**config.mk**
```make
export PLATFORM = ihp-sg13g2
export DESIGN_NAME = fetch_seq_ctrl_flat
export DESIGN_NICKNAME = d
export VERILOG_FILES = /design/src/rtl/fetch_seq_if.sv /design/src/rtl/fetch_seq_ctrl.sv /design/src/flat_wrapper.sv
export SDC_FILE = /design/constraint.sdc
export NUM_CORES = 1
export LEC_CHECK = 0
export BUFFER_PORTS_ARGS = -buffer_cell sg13g2_buf_2
export CAP_MARGIN = 10
export CORE_MARGIN = 25
export CORE_UTILIZATION = 31
export CTS_CLUSTER_DIAMETER = 50
export DETAILED_ROUTE_END_ITERATION = 12
export PLACE_DENSITY = 0.49
export REMOVE_ABC_BUFFERS = 1
export SLEW_MARGIN = 5
export SYNTH_ARGS = -nofsm -noshare
export SYNTH_HDL_FRONTEND = slang
export SYNTH_SLANG_ARGS = --single-unit
```
**constraint.sdc**
```tcl
create_clock -name clk -period 2 [get_ports clk]
set_input_delay 0.1 -clock clk [delete_from_list [all_inputs] [get_ports clk]]
set_output_delay 0.1 -clock clk [all_outputs]
set_load 0.01 [all_outputs]
```
**src/rtl/fetch_seq_if.sv**
```systemverilog
// Bus between the decoder/test side and the fetch sequencer (PC, retire and stall signals).
// The FETCH_PERF_CNT_EN macro adds the cycle_count/instr_count performance counters.
interface fetch_seq_if #(
    parameter int PC_WIDTH = 10
);
    logic                start;
    logic                halt;
    logic                mem_access;
    logic                jump;
    logic [PC_WIDTH-1:0] jump_target;
    logic                branch_taken;
    logic [7:0]          branch_offset;
    logic [PC_WIDTH-1:0] pc;
    logic                commit;
    logic                stall;
    logic                done;
`ifdef FETCH_PERF_CNT_EN
    logic [15:0]         cycle_count;
    logic [15:0]         instr_count;

    modport master (
        output start, halt, mem_access, jump, jump_target, branch_taken, branch_offset,
        input  pc, commit, stall, done, cycle_count, instr_count
    );

    modport slave (
        input  start, halt, mem_access, jump, jump_target, branch_taken, branch_offset,
        output pc, commit, stall, done, cycle_count, instr_count
    );
`else
    modport master (
        output start, halt, mem_access, jump, jump_target, branch_taken, branch_offset,
        input  pc, commit, stall, done
    );

    modport slave (
        input  start, halt, mem_access, jump, jump_target, branch_taken, branch_offset,
        output pc, commit, stall, done
    );
`endif
endinterface

```
**src/rtl/fetch_seq_ctrl.sv**
```systemverilog
// PC sequencer and retire controller: sequential/branch/JR/HALT flow plus fixed-latency memory stalls.
// The FETCH_PERF_CNT_EN macro adds saturating cycle and instruction counters.
module fetch_seq_ctrl #(
    parameter int                  PC_WIDTH   = 10,
    parameter logic [PC_WIDTH-1:0] START_ADDR = '0,
    parameter int                  MEM_LAT    = 2
) (
    input  logic       clk,
    input  logic       reset,
    fetch_seq_if.slave bus
);
    localparam int CNT_W = (MEM_LAT > 2) ? $clog2(MEM_LAT - 1) : 1;
    localparam logic [CNT_W-1:0] WAIT_INIT = CNT_W'((MEM_LAT > 1) ? (MEM_LAT - 2) : 0);

    typedef enum logic [1:0] {
        IDLE,
        RUN,
        MEM_WAIT,
        HALTED
    } state_t;

    state_t              state;
    state_t              next_state;
    logic [PC_WIDTH-1:0] pc_q;
    logic [PC_WIDTH-1:0] next_pc;
    logic [PC_WIDTH-1:0] pc_plus_one;
    logic [PC_WIDTH-1:0] offset_ext;
    logic [CNT_W-1:0]    wait_cnt;
    logic [CNT_W-1:0]    next_wait_cnt;
    logic                commit_raw;
    logic                stall_c;
    logic                done_c;

    assign pc_plus_one = pc_q + PC_WIDTH'(1);
    assign offset_ext  = PC_WIDTH'($signed(bus.branch_offset));

    always_ff @(posedge clk) begin
        if (reset) begin
            state    <= IDLE;
            pc_q     <= START_ADDR;
            wait_cnt <= '0;
        end else begin
            state    <= next_state;
            pc_q     <= next_pc;
            wait_cnt <= next_wait_cnt;
        end
    end

    always_comb begin
        next_state    = state;
        next_pc       = pc_q;
        next_wait_cnt = wait_cnt;
        commit_raw    = 1'b0;
        stall_c       = 1'b0;
        done_c        = 1'b0;
        case (state)
            IDLE: begin
                if (bus.start) begin
                    next_pc    = START_ADDR;
                    next_state = RUN;
                end
            end
            RUN: begin
                if (bus.halt) begin
                    commit_raw = 1'b1;
                    next_state = HALTED;
                end else if (bus.mem_access) begin
                    if (MEM_LAT == 1) begin
                        commit_raw = 1'b1;
                        next_pc    = pc_plus_one;
                    end else begin
                        stall_c       = 1'b1;
                        next_wait_cnt = WAIT_INIT;
                        next_state    = MEM_WAIT;
                    end
                end else if (bus.jump) begin
                    commit_raw = 1'b1;
                    next_pc    = bus.jump_target;
                end else if (bus.branch_taken) begin
                    commit_raw = 1'b1;
                    next_pc    = pc_q + offset_ext;
                end else begin
                    commit_raw = 1'b1;
                    next_pc    = pc_plus_one;
                end
            end
            MEM_WAIT: begin
                // The load/store retires only in the final cycle of its latency window.
                if (wait_cnt != '0) begin
                    stall_c       = 1'b1;
                    next_wait_cnt = wait_cnt - CNT_W'(1);
                end else begin
                    commit_raw = 1'b1;
                    next_pc    = pc_plus_one;
                    next_state = RUN;
                end
            end
            HALTED: begin
                done_c = 1'b1;
                if (bus.start) begin
                    next_pc    = START_ADDR;
                    next_state = RUN;
                end
            end
            default: next_state = IDLE;
        endcase
    end

    // A reset cycle must never let a register-file or memory write through.
    assign bus.commit = commit_raw & ~reset;
    assign bus.stall  = stall_c;
    assign bus.done   = done_c;
    assign bus.pc     = pc_q;

`ifdef FETCH_PERF_CNT_EN
    logic [15:0] cycle_q;
    logic [15:0] instr_q;
    logic        perf_clear;

    assign perf_clear = bus.start && (state == IDLE || state == HALTED);

    always_ff @(posedge clk) begin
        if (reset || perf_clear) begin
            cycle_q <= '0;
            instr_q <= '0;
        end else begin
            if ((state == RUN || state == MEM_WAIT) && cycle_q != 16'hFFFF) begin
                cycle_q <= cycle_q + 16'd1;
            end
            if (bus.commit && instr_q != 16'hFFFF) begin
                instr_q <= instr_q + 16'd1;
            end
        end
    end

    assign bus.cycle_count = cycle_q;
    assign bus.instr_count = instr_q;
`endif
endmodule
```
**src/flat_wrapper.sv**
```systemverilog
// flat-port wrapper written by rule: the top's interface ports become plain ports
module fetch_seq_ctrl_flat 
#(
    parameter int                  PC_WIDTH   = 10,
    parameter logic [PC_WIDTH-1:0] START_ADDR = '0,
    parameter int                  MEM_LAT    = 2
)
  (clk, reset, bus_start, bus_halt, bus_mem_access, bus_jump, bus_jump_target, bus_branch_taken, bus_branch_offset, bus_pc, bus_commit, bus_stall, bus_done);
  fetch_seq_if #(.PC_WIDTH(PC_WIDTH)) bus_i ();
  input  logic clk;
  input  logic reset;
  input wire logic [$bits(bus_i.start)-1:0] bus_start;
  input wire logic [$bits(bus_i.halt)-1:0] bus_halt;
  input wire logic [$bits(bus_i.mem_access)-1:0] bus_mem_access;
  input wire logic [$bits(bus_i.jump)-1:0] bus_jump;
  input wire logic [$bits(bus_i.jump_target)-1:0] bus_jump_target;
  input wire logic [$bits(bus_i.branch_taken)-1:0] bus_branch_taken;
  input wire logic [$bits(bus_i.branch_offset)-1:0] bus_branch_offset;
  output wire logic [$bits(bus_i.pc)-1:0] bus_pc;
  output wire logic [$bits(bus_i.commit)-1:0] bus_commit;
  output wire logic [$bits(bus_i.stall)-1:0] bus_stall;
  output wire logic [$bits(bus_i.done)-1:0] bus_done;
  assign bus_i.start = bus_start;
  assign bus_i.halt = bus_halt;
  assign bus_i.mem_access = bus_mem_access;
  assign bus_i.jump = bus_jump;
  assign bus_i.jump_target = bus_jump_target;
  assign bus_i.branch_taken = bus_branch_taken;
  assign bus_i.branch_offset = bus_branch_offset;
  assign bus_pc = bus_i.pc;
  assign bus_commit = bus_i.commit;
  assign bus_stall = bus_i.stall;
  assign bus_done = bus_i.done;
  fetch_seq_ctrl #(.PC_WIDTH(PC_WIDTH), .START_ADDR(START_ADDR), .MEM_LAT(MEM_LAT)) u_core (.clk(clk), .reset(reset), .bus(bus_i));
endmodule
```
==> impl_metrics.ini, run 1 <==
[critical_path]
regToRegSetupSlack_ps = 320
path_max_fanout = 8
cpLargestDelayFamily = simple AND/OR/NAND/NOR gates
cp-end-kind = register
worst_setup_path_start_kind = register
critical_path.reg2reg.endpoint = u_core.bus.pc[9]
depth_of_the_worst_register_to_register_path = 9
critical_path_buffers_and_inverters = 1
critical_path.slowest_cell = sg13g2_and4_2
critical_path.cell_chain = buf_1 -> and2_1 -> and4_2 -> nand3_1 -> xor2_1 -> o21ai_1 -> nor3_1 -> mux2_1 -> nor4_2
critical_path.reg2reg.startpoint = u_core.bus.pc[1]
crit_arrival_ps = 1720
cp_slowest_stage_delay_ps = 240
timing.critical_path.required_ps = 2040
path_class = reg -> reg

[timing]
post-route-min-period_ps = 1680
timing_worst_slew_pin_value_ps = 349
drv_slew = 0
drv_fanout = 0
final_hold_viol_count = 0
setup_slack_ps = 325
unrepaired_setup_endpoints_after_global_routing = false
final_cycle_utilization_of_the_critical_path_pct = 83.8
timing.fmax_ghz = 0.597
setup_viol = 0
max-slew-margin-rel_pct = 86.1
hold-worst-slack_ps = 102
max_clock_skew_ps = 2.42
tns_ps = 0

[power_and_ir_drop]
seq_power_share_pct = 54.0
leakage_power_summed_over_all_cells_uw = 0.336
power.share.combinational_pct = 28.5
power.density_cell_area_nw_per_um2 = 217
ir_worst_vdd_mv = 1.45
power_uw = 660
net_switching_power_uw = 183
power_switching_share_pct = 27.8
p_clk_share_pct = 17.5
cell_internal_pwr_uw = 476

[clock_network]
post_cts_hold_buffer_count = 0
clk_pin_slew_worst_paths_ps = 50
worst_skew_pair.late_latency_ps = 180
cts_made_buffers = 3
cts_sinks = 12
cts_setup_buffers = 0
clock-root-buffer = sg13g2_buf_4
postCtsResizedCells = 0
tritoncts_clock_tree = done
htree_levels = 1
cts_max_path_buffers = 2

[layout]
post_route_cells_drive_above_1_share_pct = 17.3
nets_finish = 298
final_util_pct = 36.4
synthToLayoutAreaGrowth_pct = 14.2
insertedDiodeCount = 0

[synth]
ys_top_cells_by_count = sg13g2_o21ai_1, sg13g2_nor2_1, sg13g2_a21oi_1
yosysSeqAreaShare_pct = 22.1
synth_area_leaders = sg13g2_dfrbpq_1, sg13g2_o21ai_1, sg13g2_a21oi_1
number_of_storage_elements_in_the_synthesis_netlist = 12
cell_type_with_the_highest_aggregate_area_in_the_netlist = sg13g2_dfrbpq_1
yosysWarnings = 1
syn_area_sq_um = 2670
synthCells = 218
dominantRegCellSynth = sg13g2_dfrbpq_1
yosysTopAreaCellShare_pct = 22.1
synth.lib_cells_used.distinct = 33
post_synth.cell_area_avg_sq_um = 12.2
synthMostInstantiatedCell = sg13g2_o21ai_1

[detailed_routing]
vias = 1625
postRouteAntennaNets = 0
drt-wirelength-per-cell_microns = 24.1
avgViaCountPerCell = 6.00
finalWirelength_microns = 6520
detail_route.first_pass.iterations = 4
final_routed_drc_violation_total = 0
first_iter_violations = 88

[floorplanning]
top_level_ports = 38
die-width_microns = 143
fp.dieH_microns = 143
taps = 0
die_area_sq_um = 20400
total_number_of_placement_rows = 24
floorplan.core_area_sq_um = 8360
initial_core_util_pct = 31.9

[global_route]
grt_first_pass_wirelength_microns = 10200
groute.usage.overall_pct = 4.43
grt_max_degree = 9
initial_antenna_violation_count = 0
grt_overflow_total = 0
grt_pass1_vias = 1671

[job]
max_cap_viol_count = 0

[placed_design]
dpl.hpwl_microns = 5340
gpl.final_weighted_congestion = 0.516
post-place-ws_ps = 346
buffer_ports.inserted = 37

[worst_hold_path]
worst_hold_path.num_cells = 2
hold_path_class = in -> reg
timing.hold.worst_endpoint = u_core.state[0]
hp-start = reset

[run_status]
outcome = finished clean
==> routing by layer <==
metal / routed length, microns / vias to the layer above / track usage (%)
Metal1: - / 871 / -
Metal2: 3700 / 745 / 11.2
Metal3: 2800 / 9 / 7.02
Metal4: 23 / 0 / 0
Metal5: 0 / - / 0
==> stage by stage <==
stage	instance area [sq um]	cells
finish	3040	271
global route	3040	271
CTS	3040	271
detailed placement	3000	268
global placement	3000	268
floorplan	2550	216
==> sequential cells by signal, indices dropped and copies added (netlist names) <==
register       count
u_core.bus.pc     10
u_core.state       2
==> cells by family after synthesis <==
group	synth area share (%)
AOI/OAI and AO/OA	28.0
DFF	22.1
muxes	1.36
xor gates and xnor gates	7.63
other	0.272
and+or+nand+nor	31.9
buffers and inverters	8.78
==> cells in the final DEF, fill, tap and decap left out, types with 6 or more instances in the layout <==
master / count
sg13g2_buf_2: 37
sg13g2_tiehi: 12
sg13g2_dfrbpq_1: 12
sg13g2_nor2_1: 23
sg13g2_nand2b_1: 6
sg13g2_a21oi_1: 22
sg13g2_buf_1: 15
sg13g2_xnor2_1: 9
sg13g2_a21o_1: 7
sg13g2_o21ai_1: 30
sg13g2_and2_1: 10
sg13g2_a22oi_1: 9
sg13g2_nand3_1: 8
sg13g2_inv_1: 8
sg13g2_nand2_1: 16
==> worst max-delay path by stage <==
| stage | end | startpoint | slack, ps | depth (start not counted) |
|---|---|---|---|---|
| after floorplan | u_core.bus.pc[9] | u_core.bus.pc[0] | 310 | 8 |
| after global placement | u_core.bus.pc[9] | u_core.bus.pc[1] | 330 | 9 |
| after detailed placement | u_core.bus.pc[9] | u_core.bus.pc[1] | 350 | 9 |
| after CTS | u_core.bus.pc[9] | u_core.bus.pc[1] | 320 | 9 |
| after global routing | u_core.bus.pc[9] | u_core.bus.pc[2] | 160 | 8 |
| final | u_core.bus.pc[9] | u_core.bus.pc[1] | 320 | 9 |
==> cell type report <==
| cell class | instances | area [sq um] |
|---|---|---|
| timing repair buffer | 52 | 445 |
| inverter | 8 | 43.5 |
| tie | 12 | 87.1 |
| multi-input combinational | 184 | 1840 |
| sequential | 12 | 588 |
| clock buffer | 3 | 43.5 |
| fill | 591 | 5320 |
==> power groups by stage <==
stage	Combinational, uW	Sequential (uW)	Clock, uW
after global routing	211	359	124
after CTS	189	357	119
final	188	356	116
after floorplan	106	365	0
after detailed placement	187	361	0
after global placement	189	361	0
Power figures use the tool's default switching activity.
==> inputs of run 2 (changes only) <==
Clock period 2 ns to 1.7 ns, I/O delays scaled along.
==> impl_metrics.ini, run 2 (synthesized netlist as in run 1, its figures left out) <==
[run_status]
outcome = finished clean

[critical_path]
timing.critical_path.required_ps = 1750
critical_path.slowest_cell = sg13g2_and4_2
depth_of_the_worst_register_to_register_path = 9
path_max_fanout = 5
cp_num_cells = 9
cp_slowest_stage_delay_ps = 220
worst_setup_path_start_kind = register
cpLargestDelayFamily = simple AND/OR/NAND/NOR gates
critical_path_buffers_and_inverters = 1
cp-end-kind = register
critical_path.cell_chain = buf_2 -> and3_1 -> and4_2 -> nand3_1 -> xor2_1 -> o21ai_1 -> nor2_1 -> mux2_1 -> nor4_2
path_class = reg -> reg
crit_arrival_ps = 1590

[layout]
synthToLayoutAreaGrowth_pct = 17.5
nets_finish = 308
layout_commonest_cell = sg13g2_buf_2
area.sequential_sq_um = 590
post_route_cells_drive_above_1_share_pct = 18.9
largest_register_ffs = 10
finalNonFillerCells = 281
num-fill-cells = 600
multi_input_comb_area_sq_um = 1840
insertedDiodeCount = 0
layout.cells.most_common_list = sg13g2_buf_2, sg13g2_o21ai_1, sg13g2_nor2_1, sg13g2_a21oi_1, sg13g2_buf_1
final_cell_area_sq_um = 3130

[global_route]
grt_pass1_vias = 1666
grt_overflow_total = 0
grt_first_pass_wirelength_microns = 10500
grt_max_degree = 9
initial_antenna_violation_count = 0
groute.usage.overall_pct = 4.58

[job]
max_cap_viol_count = 0

[floorplanning]
die_area_sq_um = 20400
floorplan.core_area_sq_um = 8360
total_number_of_placement_rows = 24
taps = 0
fp.dieH_microns = 143
initial_core_util_pct = 31.9
die-width_microns = 143
top_level_ports = 38

[placed_design]
post-place-ws_ps = 52.1
detailed_place.area_sq_um = 3040
dpl.hpwl_microns = 5520
buffer_ports.inserted = 37
dp_cells = 274
gpl.final_weighted_congestion = 0.512

[detailed_routing]
vias = 1668
metal3_length_microns = 2890
drt-wirelength-per-cell_microns = 24.1
first_iter_violations = 111
avgViaCountPerCell = 5.94
detail_route.first_pass.iterations = 4
finalWirelength_microns = 6760
final_routed_drc_violation_total = 0
postRouteAntennaNets = 0
metal4RoutedLength_microns = 107
wirelength_metal2_microns = 3770

[timing]
max_clock_skew_ps = 0.365
drv_slew = 0
unrepaired_setup_endpoints_after_global_routing = false
max-slew-margin-rel_pct = 89.2
timing_worst_slew_pin_value_ps = 270
hold-worst-slack_ps = 106
post-route-min-period_ps = 1540
timing.fmax_ghz = 0.649
drv_fanout = 0
final_cycle_utilization_of_the_critical_path_pct = 90.7
setup_viol = 0
final_hold_viol_count = 0
tns_ps = 0
setup_slack_ps = 158

[clock_network]
cts_sinks = 12
tritoncts_clock_tree = done
cts_made_buffers = 3
clk_pin_slew_worst_paths_ps = 50
cts_max_path_buffers = 2
clock-root-buffer = sg13g2_buf_4
worst_skew_pair.late_latency_ps = 180
htree_levels = 1

[power_and_ir_drop]
ir_worst_vdd_mv = 1.92
power.density_cell_area_nw_per_um2 = 250
leakage_power_summed_over_all_cells_uw = 0.327

[worst_hold_path]
worst_hold_path.num_cells = 2
hold_path_class = in -> reg
[run 2: per-stage QoR]
step	power, uW	utilization [%]
floorplan	554	-
global placement	651	36.4
detailed placement	651	36.4
CTS	789	36.9
global route	833	37.5
finish	784	37.5
[run 2: path summary, 6_finish.rpt]
kind                     from          endpoint  slack (ps)
min reg2reg  u_core.bus.pc[9]  u_core.bus.pc[9]         390
max          u_core.bus.pc[2]  u_core.bus.pc[9]         160
min                     reset  u_core.bus.pc[6]         110
max reg2reg  u_core.bus.pc[2]  u_core.bus.pc[9]         160
[run 2: power by group]
| group | total (uW) | internal, uW | switching (uW) |
|---|---|---|---|
| Clock | 134 | 65.2 | 68.7 |
| Sequential | 417 | 404 | 13.3 |
| Combinational | 232 | 96.5 | 136 |
| Total | 784 | 566 | 218 |
[run 2: routing by layer]
| layer | part of all wire (%) | up-vias | track usage (%) |
|---|---|---|---|
| Metal5 | 0 | - | 0 |
| Metal4 | 1.6 | 0 | 0 |
| Metal3 | 43 | 20 | 7.06 |
| Metal2 | 56 | 757 | 11.8 |
| Metal1 | - | 891 | - |
[run 2: area by class of cell]
class | count | area share, %
multi-input cells | 184 | 58.6
tie cells | 12 | 2.78
repair buffers | 62 | 17.0
inverters | 8 | 1.39
flip-flops and latches | 12 | 18.8
clock buffers | 3 | 1.39
[run 2: what timing repair did]
action | CTS | global route
setup buffers | 0 | 4
hold buffers | 0 | 0
resized for setup | 0 | 4
endpoints found under the setup margin | 0 | 2
==> inputs of run 3 (changes only) <==
Settings changed: PLACE_DENSITY 0.49 to 0.51.
Clock period 1.7 ns to 1.35 ns, I/O delays scaled along.
==> impl_metrics.ini, run 3 (synthesized netlist as in run 1, its figures left out) <==
[critical_path]
worstSetupStartpoint = u_core.bus.pc[1]
cp-end-kind = register
path_class = reg -> reg
cp_slowest_stage_delay_ps = 200
critical_path_buffers_and_inverters = 2
path_max_fanout = 8
critical_path.reg2reg.startpoint = u_core.bus.pc[1]
timing.critical_path.required_ps = 1390
crit_arrival_ps = 1510
worst_setup_path_start_kind = register
cpLargestDelayFamily = simple AND/OR/NAND/NOR gates
depth_of_the_worst_register_to_register_path = 10
critical_path.cell_chain = buf_2 -> buf_8 -> and2_2 -> and4_2 -> nand3_1 -> xor2_1 -> o21ai_1 -> nor3_1 -> mux2_1 -> nor4_2
cp_num_cells = 10
critical_path.slowest_cell = sg13g2_dfrbpq_2

[timing]
setup_viol = 3
max_clock_skew_ps = 0.354
unrepaired_setup_endpoints_after_global_routing = true
max-slew-margin-rel_pct = 91.9
timing.fmax_ghz = 0.681
post-route-min-period_ps = 1470
final_cycle_utilization_of_the_critical_path_pct = 109
timing_worst_slew_pin_value_ps = 204
final_hold_viol_count = 0
setup_slack_ps = -119
drv_slew = 0
drv_fanout = 0

[clock_network]
cts_made_buffers = 3
worst_skew_pair.late_latency_ps = 170
cts_max_path_buffers = 2
clock-root-buffer = sg13g2_buf_4
clk_pin_slew_worst_paths_ps = 50
cts_sinks = 12
tritoncts_clock_tree = done
post_cts_hold_buffer_count = 0
htree_levels = 1

[placed_design]
buffer_ports.inserted = 37
post-place-ws_ps = -123
gpl.final_weighted_congestion = 0.517
detailed_place.area_sq_um = 3250
dpl.hpwl_microns = 5680
dp_cells = 301

[worst_hold_path]
worst_hold_path.num_cells = 2
hold_path_class = in -> reg
hp-start = reset

[global_route]
grt_pass1_vias = 1753
grt_overflow_total = 0
grt_first_pass_wirelength_microns = 11000
initial_antenna_violation_count = 0
grt_max_degree = 9
groute.usage.overall_pct = 4.77

[detailed_routing]
metal4RoutedLength_microns = 27
detail_route.first_pass.iterations = 4
metal3_length_microns = 3050
finalWirelength_microns = 7030
wirelength_metal2_microns = 3950
drt-wirelength-per-cell_microns = 22.7
avgViaCountPerCell = 5.65
postRouteAntennaNets = 0
first_iter_violations = 62
vias = 1747
final_routed_drc_violation_total = 0

[floorplanning]
floorplan.core_area_sq_um = 8360
fp.dieH_microns = 143
taps = 0
initial_core_util_pct = 31.9
die_area_sq_um = 20400
total_number_of_placement_rows = 24
top_level_ports = 38
die-width_microns = 143

[layout]
nets_finish = 336
final_util_pct = 41.1
synthToLayoutAreaGrowth_pct = 28.9
finalNonFillerCells = 309
multi_input_comb_area_sq_um = 1860
insertedDiodeCount = 0
num-fill-cells = 573
post_route_cells_drive_above_1_share_pct = 21.7
layout_commonest_cell = sg13g2_buf_2
final_cell_area_sq_um = 3430
layout.cells.most_common_list = sg13g2_buf_2, sg13g2_buf_1, sg13g2_o21ai_1, sg13g2_nor2_1, sg13g2_a21oi_1
largest_register_ffs = 10
area.sequential_sq_um = 591

[run_status]
violations = negative setup slack
outcome = finished, violations left

[job]
max_cap_viol_count = 0

[power_and_ir_drop]
leakage_power_summed_over_all_cells_uw = 0.318
ir_worst_vdd_mv = 3.59
power.density_cell_area_nw_per_um2 = 298
-- run 3: changes by cell type in the layout (fill, tap and decap cells not counted), sizes merged --
cell / previous run / this run
buf: 65 / 93
-- run 3: path summary, 6_finish.rpt --
kind	slack, ps	end
max reg2reg	-120	u_core.bus.pc[9]
max	-120	u_core.bus.pc[9]
min	70	u_core.state[0]
min reg2reg	370	u_core.bus.pc[3]
-- run 3: layout make-up --
cell class | count | area share (%)
flip-flops and latches | 12 | 17.2
multi-input cells | 184 | 54.0
tie cells | 12 | 2.54
repair buffers | 90 | 23.7
clock buffers | 3 | 1.27
inverters | 8 | 1.27
-- run 3: power breakdown --
group	switching [uW]	internal [uW]	total, uW
Sequential	17.0	509	526
Clock	87.7	82.2	170
Combinational	180	147	327
-- run 3: metrics by stage --
step	hold slack (ps)	TNS, ps	power, uW
2_1_floorplan	120	-738	698
3_3_place_gp	261	-299	839
3_5_place_dp	263	-387	839
4_1_cts	68.6	-205	1030
5_1_grt	84.8	-967	1080
6_report	72.0	-307	1020
-- run 3: per-layer routing --
metal | track usage, % | vias to the layer above | share of wire, %
Metal3 | 7.52 | 10 | 43
Metal2 | 12.1 | 788 | 56
Metal1 | - | 949 | -
Metal5 | 0 | - | 0
Metal4 | 0 | 0 | 0.38
-- run 3: repair_timing --
| item | CTS | global route |
|---|---|---|
| resized for setup | 12 | 11 |
| endpoints found under the hold margin | 0 | 0 |
| pin swaps | 15 | 19 |
| setup buffers | 6 | 3 |
| endpoints found under the setup margin | 6 | 8 |
